File: config.mk
export PLATFORM = asap7
export DESIGN_NAME = dmem_port_arbiter
export DESIGN_NICKNAME = d
export VERILOG_FILES = /design/src/rtl/dmem_arb_pkg.sv /design/src/rtl/dmem_rr_pick.sv /design/src/rtl/dmem_port_arbiter.sv
export SDC_FILE = /design/constraint.sdc
export NUM_CORES = 1
export LEC_CHECK = 0
export BUFFER_PORTS_ARGS = -buffer_cell BUFx2_ASAP7_75t_R
export CORE_MARGIN = 1.5
export CORE_UTILIZATION = 44
export CORNER = TC
export CTS_CLUSTER_DIAMETER = 20
export CTS_CLUSTER_SIZE = 20
export DETAILED_ROUTE_END_ITERATION = 16
export PLACE_DENSITY = 0.83
export SLEW_MARGIN = 30
export SYNTH_ARGS = -nofsm -noshare
export SYNTH_HDL_FRONTEND = slang
export SYNTH_SLANG_ARGS = --single-unit
File: constraint.sdc
# times in ps, capacitances in fF
create_clock -name clk -period 260 [get_ports clk]
set_input_delay 13 -clock clk [delete_from_list [all_inputs] [get_ports clk]]
set_output_delay 13 -clock clk [all_outputs]
set_load 5 [all_outputs]
File: src/rtl/dmem_arb_pkg.sv
// Shared types and constants for the two-port data-memory arbiter.
package dmem_arb_pkg;

  typedef enum logic {
    IDLE   = 1'b0,
    ACCESS = 1'b1
  } state_e;

  localparam logic       PORT0      = 1'b0;
  localparam logic       PORT1      = 1'b1;
  localparam logic [1:0] ALIGN_MASK = 2'b11;

endpackage

File: src/rtl/dmem_rr_pick.sv
// Combinational 2-way round-robin select: on a tie, the port that did not win last time wins.
module dmem_rr_pick
  import dmem_arb_pkg::*;
(
  input  logic [1:0] req,
  input  logic       last_owner,
  output logic       grant_valid,
  output logic       grant_id
);

  always_comb begin
    grant_valid = |req;
    grant_id    = PORT0;
    if (req == 2'b11) begin
      grant_id = ~last_owner;
    end else if (req[1]) begin
      grant_id = PORT1;
    end
  end

endmodule

File: src/rtl/dmem_port_arbiter.sv
// Shares a single-ported data memory between two request/ack ports with
// fixed two-cycle latency and round-robin tie breaking.
module dmem_port_arbiter
  import dmem_arb_pkg::*;
#(
  parameter int unsigned width     = 32,
  parameter int unsigned AddrWidth = 32
) (
  input  logic                 clk,
  input  logic                 rst,
  input  logic                 p0_req,
  input  logic                 p0_we,
  input  logic [AddrWidth-1:0] p0_addr,
  input  logic [width-1:0]     p0_wdata,
  output logic                 p0_ack,
  output logic                 p0_err,
  output logic [width-1:0]     p0_rdata,
  input  logic                 p1_req,
  input  logic                 p1_we,
  input  logic [AddrWidth-1:0] p1_addr,
  input  logic [width-1:0]     p1_wdata,
  output logic                 p1_ack,
  output logic                 p1_err,
  output logic [width-1:0]     p1_rdata,
  output logic                 mem_we,
  output logic [AddrWidth-1:0] mem_addr,
  output logic [width-1:0]     mem_wdata,
  input  logic [width-1:0]     mem_rdata,
  output logic                 busy
);

  state_e               state_q;
  logic                 owner_q;
  logic                 last_owner_q;
  logic                 p0_ack_q, p1_ack_q, p0_err_q, p1_err_q;
  logic [width-1:0]     p0_rdata_q, p1_rdata_q;

  logic                 grant_valid;
  logic                 grant_id;
  logic                 sel_we;
  logic [AddrWidth-1:0] sel_addr;
  logic [width-1:0]     sel_wdata;
  logic                 misaligned;

  dmem_rr_pick u_pick (
    .req         ({p1_req, p0_req}),
    .last_owner  (last_owner_q),
    .grant_valid (grant_valid),
    .grant_id    (grant_id)
  );

  // Owner's request fields, used both for the memory drive and completion.
  always_comb begin
    sel_we     = (owner_q == PORT1) ? p1_we    : p0_we;
    sel_addr   = (owner_q == PORT1) ? p1_addr  : p0_addr;
    sel_wdata  = (owner_q == PORT1) ? p1_wdata : p0_wdata;
    misaligned = |(sel_addr[1:0] & ALIGN_MASK);
  end

  // Memory is only driven during ACCESS; a misaligned write never reaches it.
  always_comb begin
    mem_we    = 1'b0;
    mem_addr  = '0;
    mem_wdata = '0;
    if (state_q == ACCESS) begin
      mem_we    = sel_we & ~misaligned;
      mem_addr  = sel_addr;
      mem_wdata = sel_wdata;
    end
  end

  always_ff @(posedge clk) begin
    if (rst) begin
      state_q      <= IDLE;
      owner_q      <= PORT0;
      last_owner_q <= PORT1;
      p0_ack_q     <= 1'b0;
      p1_ack_q     <= 1'b0;
      p0_err_q     <= 1'b0;
      p1_err_q     <= 1'b0;
      p0_rdata_q   <= '0;
      p1_rdata_q   <= '0;
    end else begin
      p0_ack_q <= 1'b0;
      p1_ack_q <= 1'b0;
      p0_err_q <= 1'b0;
      p1_err_q <= 1'b0;
      case (state_q)
        IDLE: begin
          if (grant_valid) begin
            state_q      <= ACCESS;
            owner_q      <= grant_id;
            last_owner_q <= grant_id;
          end
        end
        ACCESS: begin
          state_q <= IDLE;
          // Writes leave the owner's read-data register untouched.
          if (owner_q == PORT0) begin
            p0_ack_q <= 1'b1;
            p0_err_q <= misaligned;
            if (misaligned)   p0_rdata_q <= '0;
            else if (!sel_we) p0_rdata_q <= mem_rdata;
          end else begin
            p1_ack_q <= 1'b1;
            p1_err_q <= misaligned;
            if (misaligned)   p1_rdata_q <= '0;
            else if (!sel_we) p1_rdata_q <= mem_rdata;
          end
        end
        default: state_q <= IDLE;
      endcase
    end
  end

  assign p0_ack   = p0_ack_q;
  assign p1_ack   = p1_ack_q;
  assign p0_err   = p0_err_q;
  assign p1_err   = p1_err_q;
  assign p0_rdata = p0_rdata_q;
  assign p1_rdata = p1_rdata_q;
  assign busy     = (state_q == ACCESS);

endmodule

Yosys cells after proc, flatten, opt, wreduce, memory -nomap -nowiden
Index checks and enable logic that the tools add are counted.

Flip-flop bits (word level): 71. Input bits: 166. Output and inout bits: 134. Word-level logic and storage cells: 38.

Equal/unequal tests: 2. Multiplexer cells: 14. Bitwise operators: 5. Reductions and logical operators: 8.

Operator list (count): 2-to-1 mux 32 bit (6); 2-to-1 mux 1 bit (7); AND reduction 3 bit (2); OR reduction 2 bit (3); OR reduction 3 bit (2); NOT 1 bit (4); == test 2 bit (second input constant) (1); inequality test 2 x 1 -> 1 bit (second input constant) (1); one-hot mux 1 bit (2 select lines) (1); AND reduction 2 bit (1); bitwise AND 1 bit (1).

Logic depth before layout (Yosys ltp)
Gate-level depths: netlist of the first run.

Depth in word-level cells: 5. Depth in mapped cells: 6. Gate-level depth less buffers: 3.

By module
From an unflattened synthesis of the first run, not the netlist that was laid out.

Cell total of the unflattened synthesis: 471. Area total of the unflattened synthesis: 55.491 um^2.

Modules (own cells, without submodules): dmem_port_arbiter (times used 1, cells an instance 468, area an instance 55.229 um^2); dmem_rr_pick (times used 1, cells an instance 3, area an instance 0.262 um^2).

Least setup slack after synthesis of the first run
Ideal clock, no wire load.

Path kind: reg2out. From: register owner_q. To: output mem_addr[0]. Data arrival time: 207.7 ps. Slack: 39.3 ps. Stages on the path, launching flop included: 7. Cells stage by stage: DFFHQNx1 > BUFx6f > INVx1 > BUFx3 > BUFx2 > AO21x1 > AND2x2.

Word-level cells in the longest chain between the ends: 2.

Ends and longest elaborated chain: start: declaration (line dmem_port_arbiter.sv:33) `logic owner_q;`; start signal: assignment (line dmem_port_arbiter.sv:92) `owner_q <= grant_id;`; 2-to-1 mux 32 bit (line dmem_port_arbiter.sv:55) `sel_addr = (owner_q == PORT1) ? p1_addr : p0_addr;`; 2-to-1 mux 32 bit (line dmem_port_arbiter.sv:65) `if (state_q == ACCESS) begin`; end: declaration (line dmem_port_arbiter.sv:26) `output logic [AddrWidth-1:0] mem_addr,`.

No other way between the ends.

Worst setup path in the final report of the first run
From: register owner_q. To: output mem_wdata[16].

Word-level cells in the longest chain between the ends: 2.

Ends and longest elaborated chain: 2-to-1 mux 32 bit (line dmem_port_arbiter.sv:56) `sel_wdata = (owner_q == PORT1) ? p1_wdata : p0_wdata;`; 2-to-1 mux 32 bit (line dmem_port_arbiter.sv:65); end: declaration (line dmem_port_arbiter.sv:27) `output logic [width-1:0] mem_wdata,`.

No other way between the ends.

==> results of run 1 <==
-- layer usage --
| layer | global-route usage [%] | share of wire, % | routed length (µm) | up-vias |
|---|---|---|---|---|
| M1 | - | - | - | 2313 |
| M2 | 20.98 | 28 | 619 | 3042 |
| M3 | 22.02 | 42 | 924 | 607 |
| M4 | 11.57 | 21 | 469 | 151 |
| M5 | 6.543 | 8.3 | 182 | 4 |
| M6 | 0 | 0 | 0 | 0 |
| M7 | 0 | 0 | 0 | - |
-- power by group through the flow --
| stage | clock network, mW | registers (mW) | logic [mW] |
|---|---|---|---|
| 6_report | 0.267 | 0.329 | 0.300 |
| 4_1_cts | 0.269 | 0.329 | 0.279 |
| 5_1_grt | 0.277 | 0.329 | 0.309 |
| 3_3_place_gp | 0 | 0.344 | 0.223 |
| 3_5_place_dp | 0 | 0.344 | 0.226 |
| 2_1_floorplan | 0 | 0.343 | 0.152 |
-- flip-flops by register name, summed over array words and instances (netlist names) --
register and count:
owner_q 1, busy 1, p0_rdata 32, p0_ack 1, p1_err 1, p1_rdata 32, last_owner_q 1, p0_err 1
p1_ack 1
-- cell usage in the layout, fill, tap and decap left out, drive strengths merged, types with 2 or more instances in the layout --
cell | Yosys | layout
BUF | 42 | 415
AND2 | 129 | 129
INV | 75 | 77
DFFHQN | 71 | 71
AO21 | 65 | 66
AO32 | 64 | 64
NOR2 | 3 | 3
OA21 | 3 | 3
AND3 | 3 | 3
NAND2 | 2 | 2
OR3 | 2 | 2
OA211 | 2 | 2
-- layout make-up --
class	instances	area share, %
multi-input cells	281	30.90
repair buffers	401	37.80
inverters	75	3.741
clock inverters	2	0.1911
well taps	80	2.547
flip-flops and latches	71	22.64
clock buffers	14	2.181
-- logic make-up after synthesis --
logic type,Yosys count,synth area share [%]
AOI/OAI and AO/OA,137,26.19
buffers and inverters,117,12.45
DFF,71,38.10
and+or+nand+nor,143,23.26
-- Yosys cell counts --
cell / n / area share, %
OA21x2: 3 / 0.56
OR4x2: 1 / 0.21
AND3x1: 3 / 0.48
NOR3x1: 1 / 0.30
BUFx2: 33 / 4.4
OA211x2: 2 / 0.43
NAND2x1: 2 / 0.32
AO21x2: 1 / 0.19
BUFx6f: 5 / 1.3
DFFHQNx1: 71 / 38
NOR2x1: 3 / 0.48
OR2x2: 1 / 0.16
AND2x2: 129 / 21
AOI211x1: 1 / 0.32
BUFx3: 4 / 0.64
OR3x1: 2 / 0.32
INVx1: 75 / 6.0
AOI21x1: 1 / 0.21
AO21x1: 64 / 10
AND4x2: 1 / 0.21
AO211x2: 1 / 0.43
AO32x1: 64 / 14
-- worst max path at each step --
| stage | start | endpoint | slack [ps] | cells after the start |
|---|---|---|---|---|
| finish | owner_q | mem_wdata[16] | -30 | 6 |
| detailed placement | busy | p1_rdata[21] | 22 | 4 |
| floorplan | owner_q | mem_addr[0] | 39 | 6 |
| global placement | owner_q | mem_wdata[15] | 23 | 5 |
| global route | owner_q | mem_addr[30] | -38 | 6 |
| CTS | owner_q | mem_addr[5] | -30 | 5 |
-- repair_timing --
item | 4_1_cts | 5_1_grt
gates cloned | 7 | 4
hold buffers | 74 | 1
hold endpoints to repair | 70 | 1
setup buffers | 4 | 1
pin swaps | 13 | 7
resized for setup | 118 | 67
setup endpoints to repair | 66 | 94
-- worst min-delay path, stage by stage --
cell	delay [ps]
BUFx2	15
BUFx2	17
BUFx2	18
AO32x1	19
-- per-stage QoR --
step	hold WS (ps)	utilization, %	worst slack [ps]
after global placement	37.70	63.98	22.68
after global routing	0.3641	76.60	-38.24
final	2.995	76.60	-29.74
after detailed placement	38.04	63.98	21.67
after floorplan	16.18	-	39.33
after CTS	0.01144	74.30	-30.06
==> reports/summary.txt, run 1 <==
status: finished with violations
failing checks: negative setup slack
RSZ-0062 raised after global routing: yes
drt wl/cell: 2.376 µm
clk sinks: 71
Synth Warn #: 1
sequential power share: 36.7%
Rel. slew slack: 65.92%
Final HPWL DP: 1.520 mm
switch share: 27.80%
Layout area overhead: 68.53%
fin nets: 1005
Critical Path Source Type: register
Setup TNS: -1577 ps
CORE AREA: 119.6 µm²
Final WS setup: -29.74 ps
Comb pwr share: 33.5%
CTS tree: done
worst setup path category: reg -> out
Cell Area, Placed: 76.49 µm²
GRT Total Usage: 12.23%
H-tree levels: 3
syn_nets: 634
worst reg-to-reg setup slack: 5 ps
PortBufs: 299
Hold Crit Class: in -> reg
Final Cycle Share: 111.4%
non-filler cells in the finished layout: 924
Pwr Density: 9780 mW/mm²
worst r2r dst: p1_rdata[2]
Hold Crit Depth: 4
Yosys reg bits: 71
first-pass GRT wire length: 3.067 mm
# DRC: 0
ratio of cells with drive above 1 in the final layout: 66.35%
Ports: 300
ant diodes: 0
crit path max fanout: 8
Congestion Overflow GR: 0
flip-flop and latch area: 20.73 µm²
library cells used by synthesis: 22
Routed WL: 2.195 mm
die area: 199.2 µm²
Avg Cell Area, Syn: 0.1161 µm²
family with the most delay on the worst path: buffers and inverters
Mapped Cells: 468
Worst-Margin Slew: 109.1 ps
Pwr Total: 0.8956 mW
router iterations before antenna repair: 3
CP Cell Sequence: BUFx6f -> BUFx6f -> AND2x2 -> AO21x1 -> AND2x2 -> BUFx3
maximum clock insertion buffer count: 2
Pint: 0.6466 mW
final hold vios: 0
Psw: 0.2489 mW
final clock skew: 3.454 ps
die width: 14.11 µm
cell area after synthesis: 54.34 µm²
Hold Path Sink: p0_rdata[24]
Leakage: 99.93 nW
Final Setup Violations: 65
maximum clock rate: 3.451 GHz
Final ANT Viol Nets: 0
R2R depth: 5
# fillers: 500
gpl congestion: 0.6424
CP Buf/Inv Count: 3
max cap viols: 0
Die Ht: 14.11 µm
HP Start: mem_rdata[24]
Root Buffer: BUFx4
sequential area share after synthesis: 38.10%
fin. max-slew vios: 0
Clk pin slew, worst setup/hold paths: 24 ps
pin count of the biggest net entering global routing: 40
Clock Power Share: 29.8%
# rows: 40
Vias/cell: 6.620
Starting Density: 45.45%
CTS Buf Count: 9
DRT iter0 DRCs: 120
RR Startpoint: owner_q
WP data arrival: 277 ps
via count: 6117
peak per-stage delay on the critical path: 69 ps
Crit-path slowest cell: DFFHQNx2
vias in the first global route: 6006
final instance area: 91.58 µm²
VDD IR max: 8351 µV
Clock Latency Late Sink: 62 ps
Setup crit end kind: output port
Period minus WS final: 289.7 ps
Inst Count DP: 817
required time worst endpoint: 247 ps
area occupied by multi-input gates: 28.30 µm²
Power figures use the tool's default switching activity.
==> inputs of run 2 (changes only) <==
--- a/config.mk
+++ b/config.mk
@@ -6,13 +6,15 @@
 export NUM_CORES = 1
 export LEC_CHECK = 0
 export BUFFER_PORTS_ARGS = -buffer_cell BUFx2_ASAP7_75t_R
+export CELL_PAD_IN_SITES_DETAIL_PLACEMENT = 0
+export CELL_PAD_IN_SITES_GLOBAL_PLACEMENT = 1
 export CORE_MARGIN = 1.5
-export CORE_UTILIZATION = 44
+export CORE_UTILIZATION = 30
 export CORNER = TC
 export CTS_CLUSTER_DIAMETER = 20
 export CTS_CLUSTER_SIZE = 20
 export DETAILED_ROUTE_END_ITERATION = 16
-export PLACE_DENSITY = 0.83
+export PLACE_DENSITY_LB_ADDON = 0.1
 export SLEW_MARGIN = 30
 export SYNTH_ARGS = -nofsm -noshare
 export SYNTH_HDL_FRONTEND = slang
==> run 2 against run 1 <==
Effect of this change:
- the run still ends with negative setup slack unresolved
- register-to-register slack gained 4 ps
- critical path depth shrank 1
- sequential power is essentially flat
- power shrank 9.8%
- via count shrank 7.1%
- count of clock-buffer cells in the layout is the same
==> reports/summary.txt, run 2 (same netlist as run 1, synthesis figures left out) <==
WP data arrival: 277 ps (about the same)
grt peak-use layer: M2 (was M3)
commonest non-fill, non-tap cell in the layout: BUFx2 (unchanged)
die area: 270.9 µm² (was 199.2 µm²)
Crit-path slowest cell: DFFHQNx2 (unchanged)
status: finished with violations (unchanged)
DRT iter0 DRCs: 101 (was 120)
final clock skew: 3.425 ps (was 3.454 ps)
via count: 5680 (was 6117)
maximum clock insertion buffer count: 2 (unchanged)
peak per-stage delay on the critical path: 84 ps (was 69 ps)
required time worst endpoint: 247 ps (about the same)
ratio of cells with drive above 1 in the final layout: 65.99% (was 66.35%)
Setup crit end kind: output port (unchanged)
Clock Latency Late Sink: 61 ps (was 62 ps)
# rows: 49 (was 40)
worst setup path category: reg -> out (unchanged)
clk sinks: 71 (unchanged)
M2 usage: 15.14% (was 20.98%)
CP Cell Sequence: INVx3 -> BUFx8 -> AO21x1 -> AND2x2 -> BUFx3 (was BUFx6f -> BUFx6f -> AND2x2 -> AO21x1 -> AND2x2 -> BUFx3)
Comb pwr share: 32.8% (was 33.5%)
failing checks: negative setup slack (unchanged)
Pwr Total: 0.8077 mW (was 0.8956 mW)
non-filler cells in the finished layout: 930 (was 924)
Clock Power Share: 26.3% (was 29.8%)
Pint: 0.5768 mW (was 0.6466 mW)
Clk pin slew, worst setup/hold paths: 22 ps (was 24 ps)
Vias/cell: 6.108 (was 6.620)
PortBufs: 299 (unchanged)
CP Buf/Inv Count: 3 (unchanged)
Hold Crit Class: in -> reg (unchanged)
first-pass GRT wire length: 2.838 mm (was 3.067 mm)
Ports: 300 (unchanged)
die width: 16.46 µm (was 14.11 µm)
Final WS setup: -30.34 ps (was -29.74 ps)
DR WL M3: 780 µm (was 924 µm)
M2 Wirelength: 659 µm (was 619 µm)
Inst Count DP: 832 (was 817)
fin. max-slew vios: 0 (unchanged)
routed length on M4: 351 µm (was 469 µm)
Die Ht: 16.46 µm (was 14.11 µm)
Rel. slew slack: 64.54% (was 65.92%)
Final Setup Violations: 65 (unchanged)
M3 Track Usage GR: 14.32% (was 22.02%)
gpl congestion: 0.5684 (was 0.6424)
max cap viols: 0 (unchanged)
final hold vios: 0 (unchanged)
family with the most delay on the worst path: buffers and inverters (unchanged)
Worst-Margin Slew: 113.5 ps (was 109.1 ps)
Layout area overhead: 60.13% (was 68.53%)
H-tree levels: 3 (unchanged)
Cell Area, Placed: 76.75 µm² (was 76.49 µm²)
Critical Path Source Type: register (unchanged)
dpl ws: 13.63 ps (was 21.67 ps)
Starting Density: 30.55% (was 45.45%)
pin count of the biggest net entering global routing: 67 (was 40)
Final Cycle Share: 111.7% (was 111.4%)
fin nets: 993 (was 1005)
RSZ-0062 raised after global routing: yes (unchanged)
Setup TNS: -1749 ps (was -1577 ps)
Congestion Overflow GR: 0 (unchanged)
maximum clock rate: 3.444 GHz (was 3.451 GHz)
Leakage: 89.40 nW (was 99.93 nW)
CTS Buf Count: 9 (unchanged)
Pwr Density: 9283 mW/mm² (was 9780 mW/mm²)
Root Buffer: BUFx4 (unchanged)
VDD IR max: 2591 µV (was 8351 µV)
Psw: 0.2308 mW (was 0.2489 mW)
switch share: 28.57% (was 27.80%)
crit path max fanout: 23 (was 8)
Final ANT Viol Nets: 0 (unchanged)
Hold Slack: 4.326 ps (was 2.995 ps)
CORE AREA: 177.9 µm² (was 119.6 µm²)
Final Util: 48.91% (was 76.60%)
commonest non-fill, non-tap cells in the layout: BUFx2, AND2x2, INVx1 (unchanged)
GRT Total Usage: 8.386% (was 12.23%)
Final HPWL DP: 1.500 mm (was 1.520 mm)
sequential power share: 40.9% (was 36.7%)
Routed WL: 2.002 mm (was 2.195 mm)
Period minus WS final: 290.3 ps (was 289.7 ps)
vias in the first global route: 5670 (was 6006)
# DRC: 0 (unchanged)
ant diodes: 0 (unchanged)
M4 GRT Util: 7.194% (was 11.57%)
drt wl/cell: 2.153 µm (was 2.376 µm)
router iterations before antenna repair: 4 (was 3)
final instance area: 87.01 µm² (was 91.58 µm²)
CTS tree: done (unchanged)
[run 2: changes by cell type in the layout (fill, tap and decap cells not counted), moves of 2 or more]
| cell | change |
|---|---|
| BUFx12f | -5 |
| BUFx4f | +11 |
| BUFx2 | -7 |
| BUFx3 | +19 |
| AND2x2 | +22 |
| AND2x4 | -22 |
| INVx3 | +2 |
| BUFx6f | -27 |
| BUFx10 | -3 |
[run 2: power by group through the flow]
stage,sequential [mW],combinational (mW),clock (mW)
after floorplan,0.343,0.152,0
after global placement,0.344,0.225,0
after detailed placement,0.344,0.226,0
after CTS,0.330,0.255,0.217
after global routing,0.330,0.277,0.227
final,0.330,0.265,0.212
[run 2: worst reg2reg max path: cells and delay by family, from the launching register on]
family          cells  stage delay, ps
buf+inv             2              48
flops               1              84
compound gates      2             107
[run 2: layer usage]
layer  share of wire (%)  vias to the layer above
M7                     0                        -
M4                    18                      167
M6                     0                        2
M3                    39                      480
M1                     -                     2289
M5                    10                        2
M2                    33                     2740
[run 2: area by class of cell]
type	count	area, µm²
fill	1024	90.88
timing repair buffer	389	31.42
clock buffer	14	1.502
clock inverter	2	0.1458
inverter	75	3.324
multi-input combinational	281	27.03
sequential	71	20.73
tap	98	2.858
[run 2: path summary, 6_finish.rpt]
| kind | slack (ps) | to | startpoint | depth (start not counted) |
|---|---|---|---|---|
| hold / removal | 4 | p0_rdata[25] | mem_rdata[25] | 4 |
| hold reg to reg | 67 | p0_rdata[19] | p0_rdata[19] | 2 |
| setup / recovery | -30 | mem_wdata[14] | owner_q | 5 |
| setup reg to reg | 9 | p0_rdata[23] | owner_q | 4 |
[run 2: repair_timing]
action	4_1_cts	5_1_grt
endpoints found under the setup margin	66	86
pin swaps	0	3
setup buffers	1	1
resized for setup	52	58
gates cloned	0	3
endpoints found under the hold margin	71	1
hold buffers	76	1
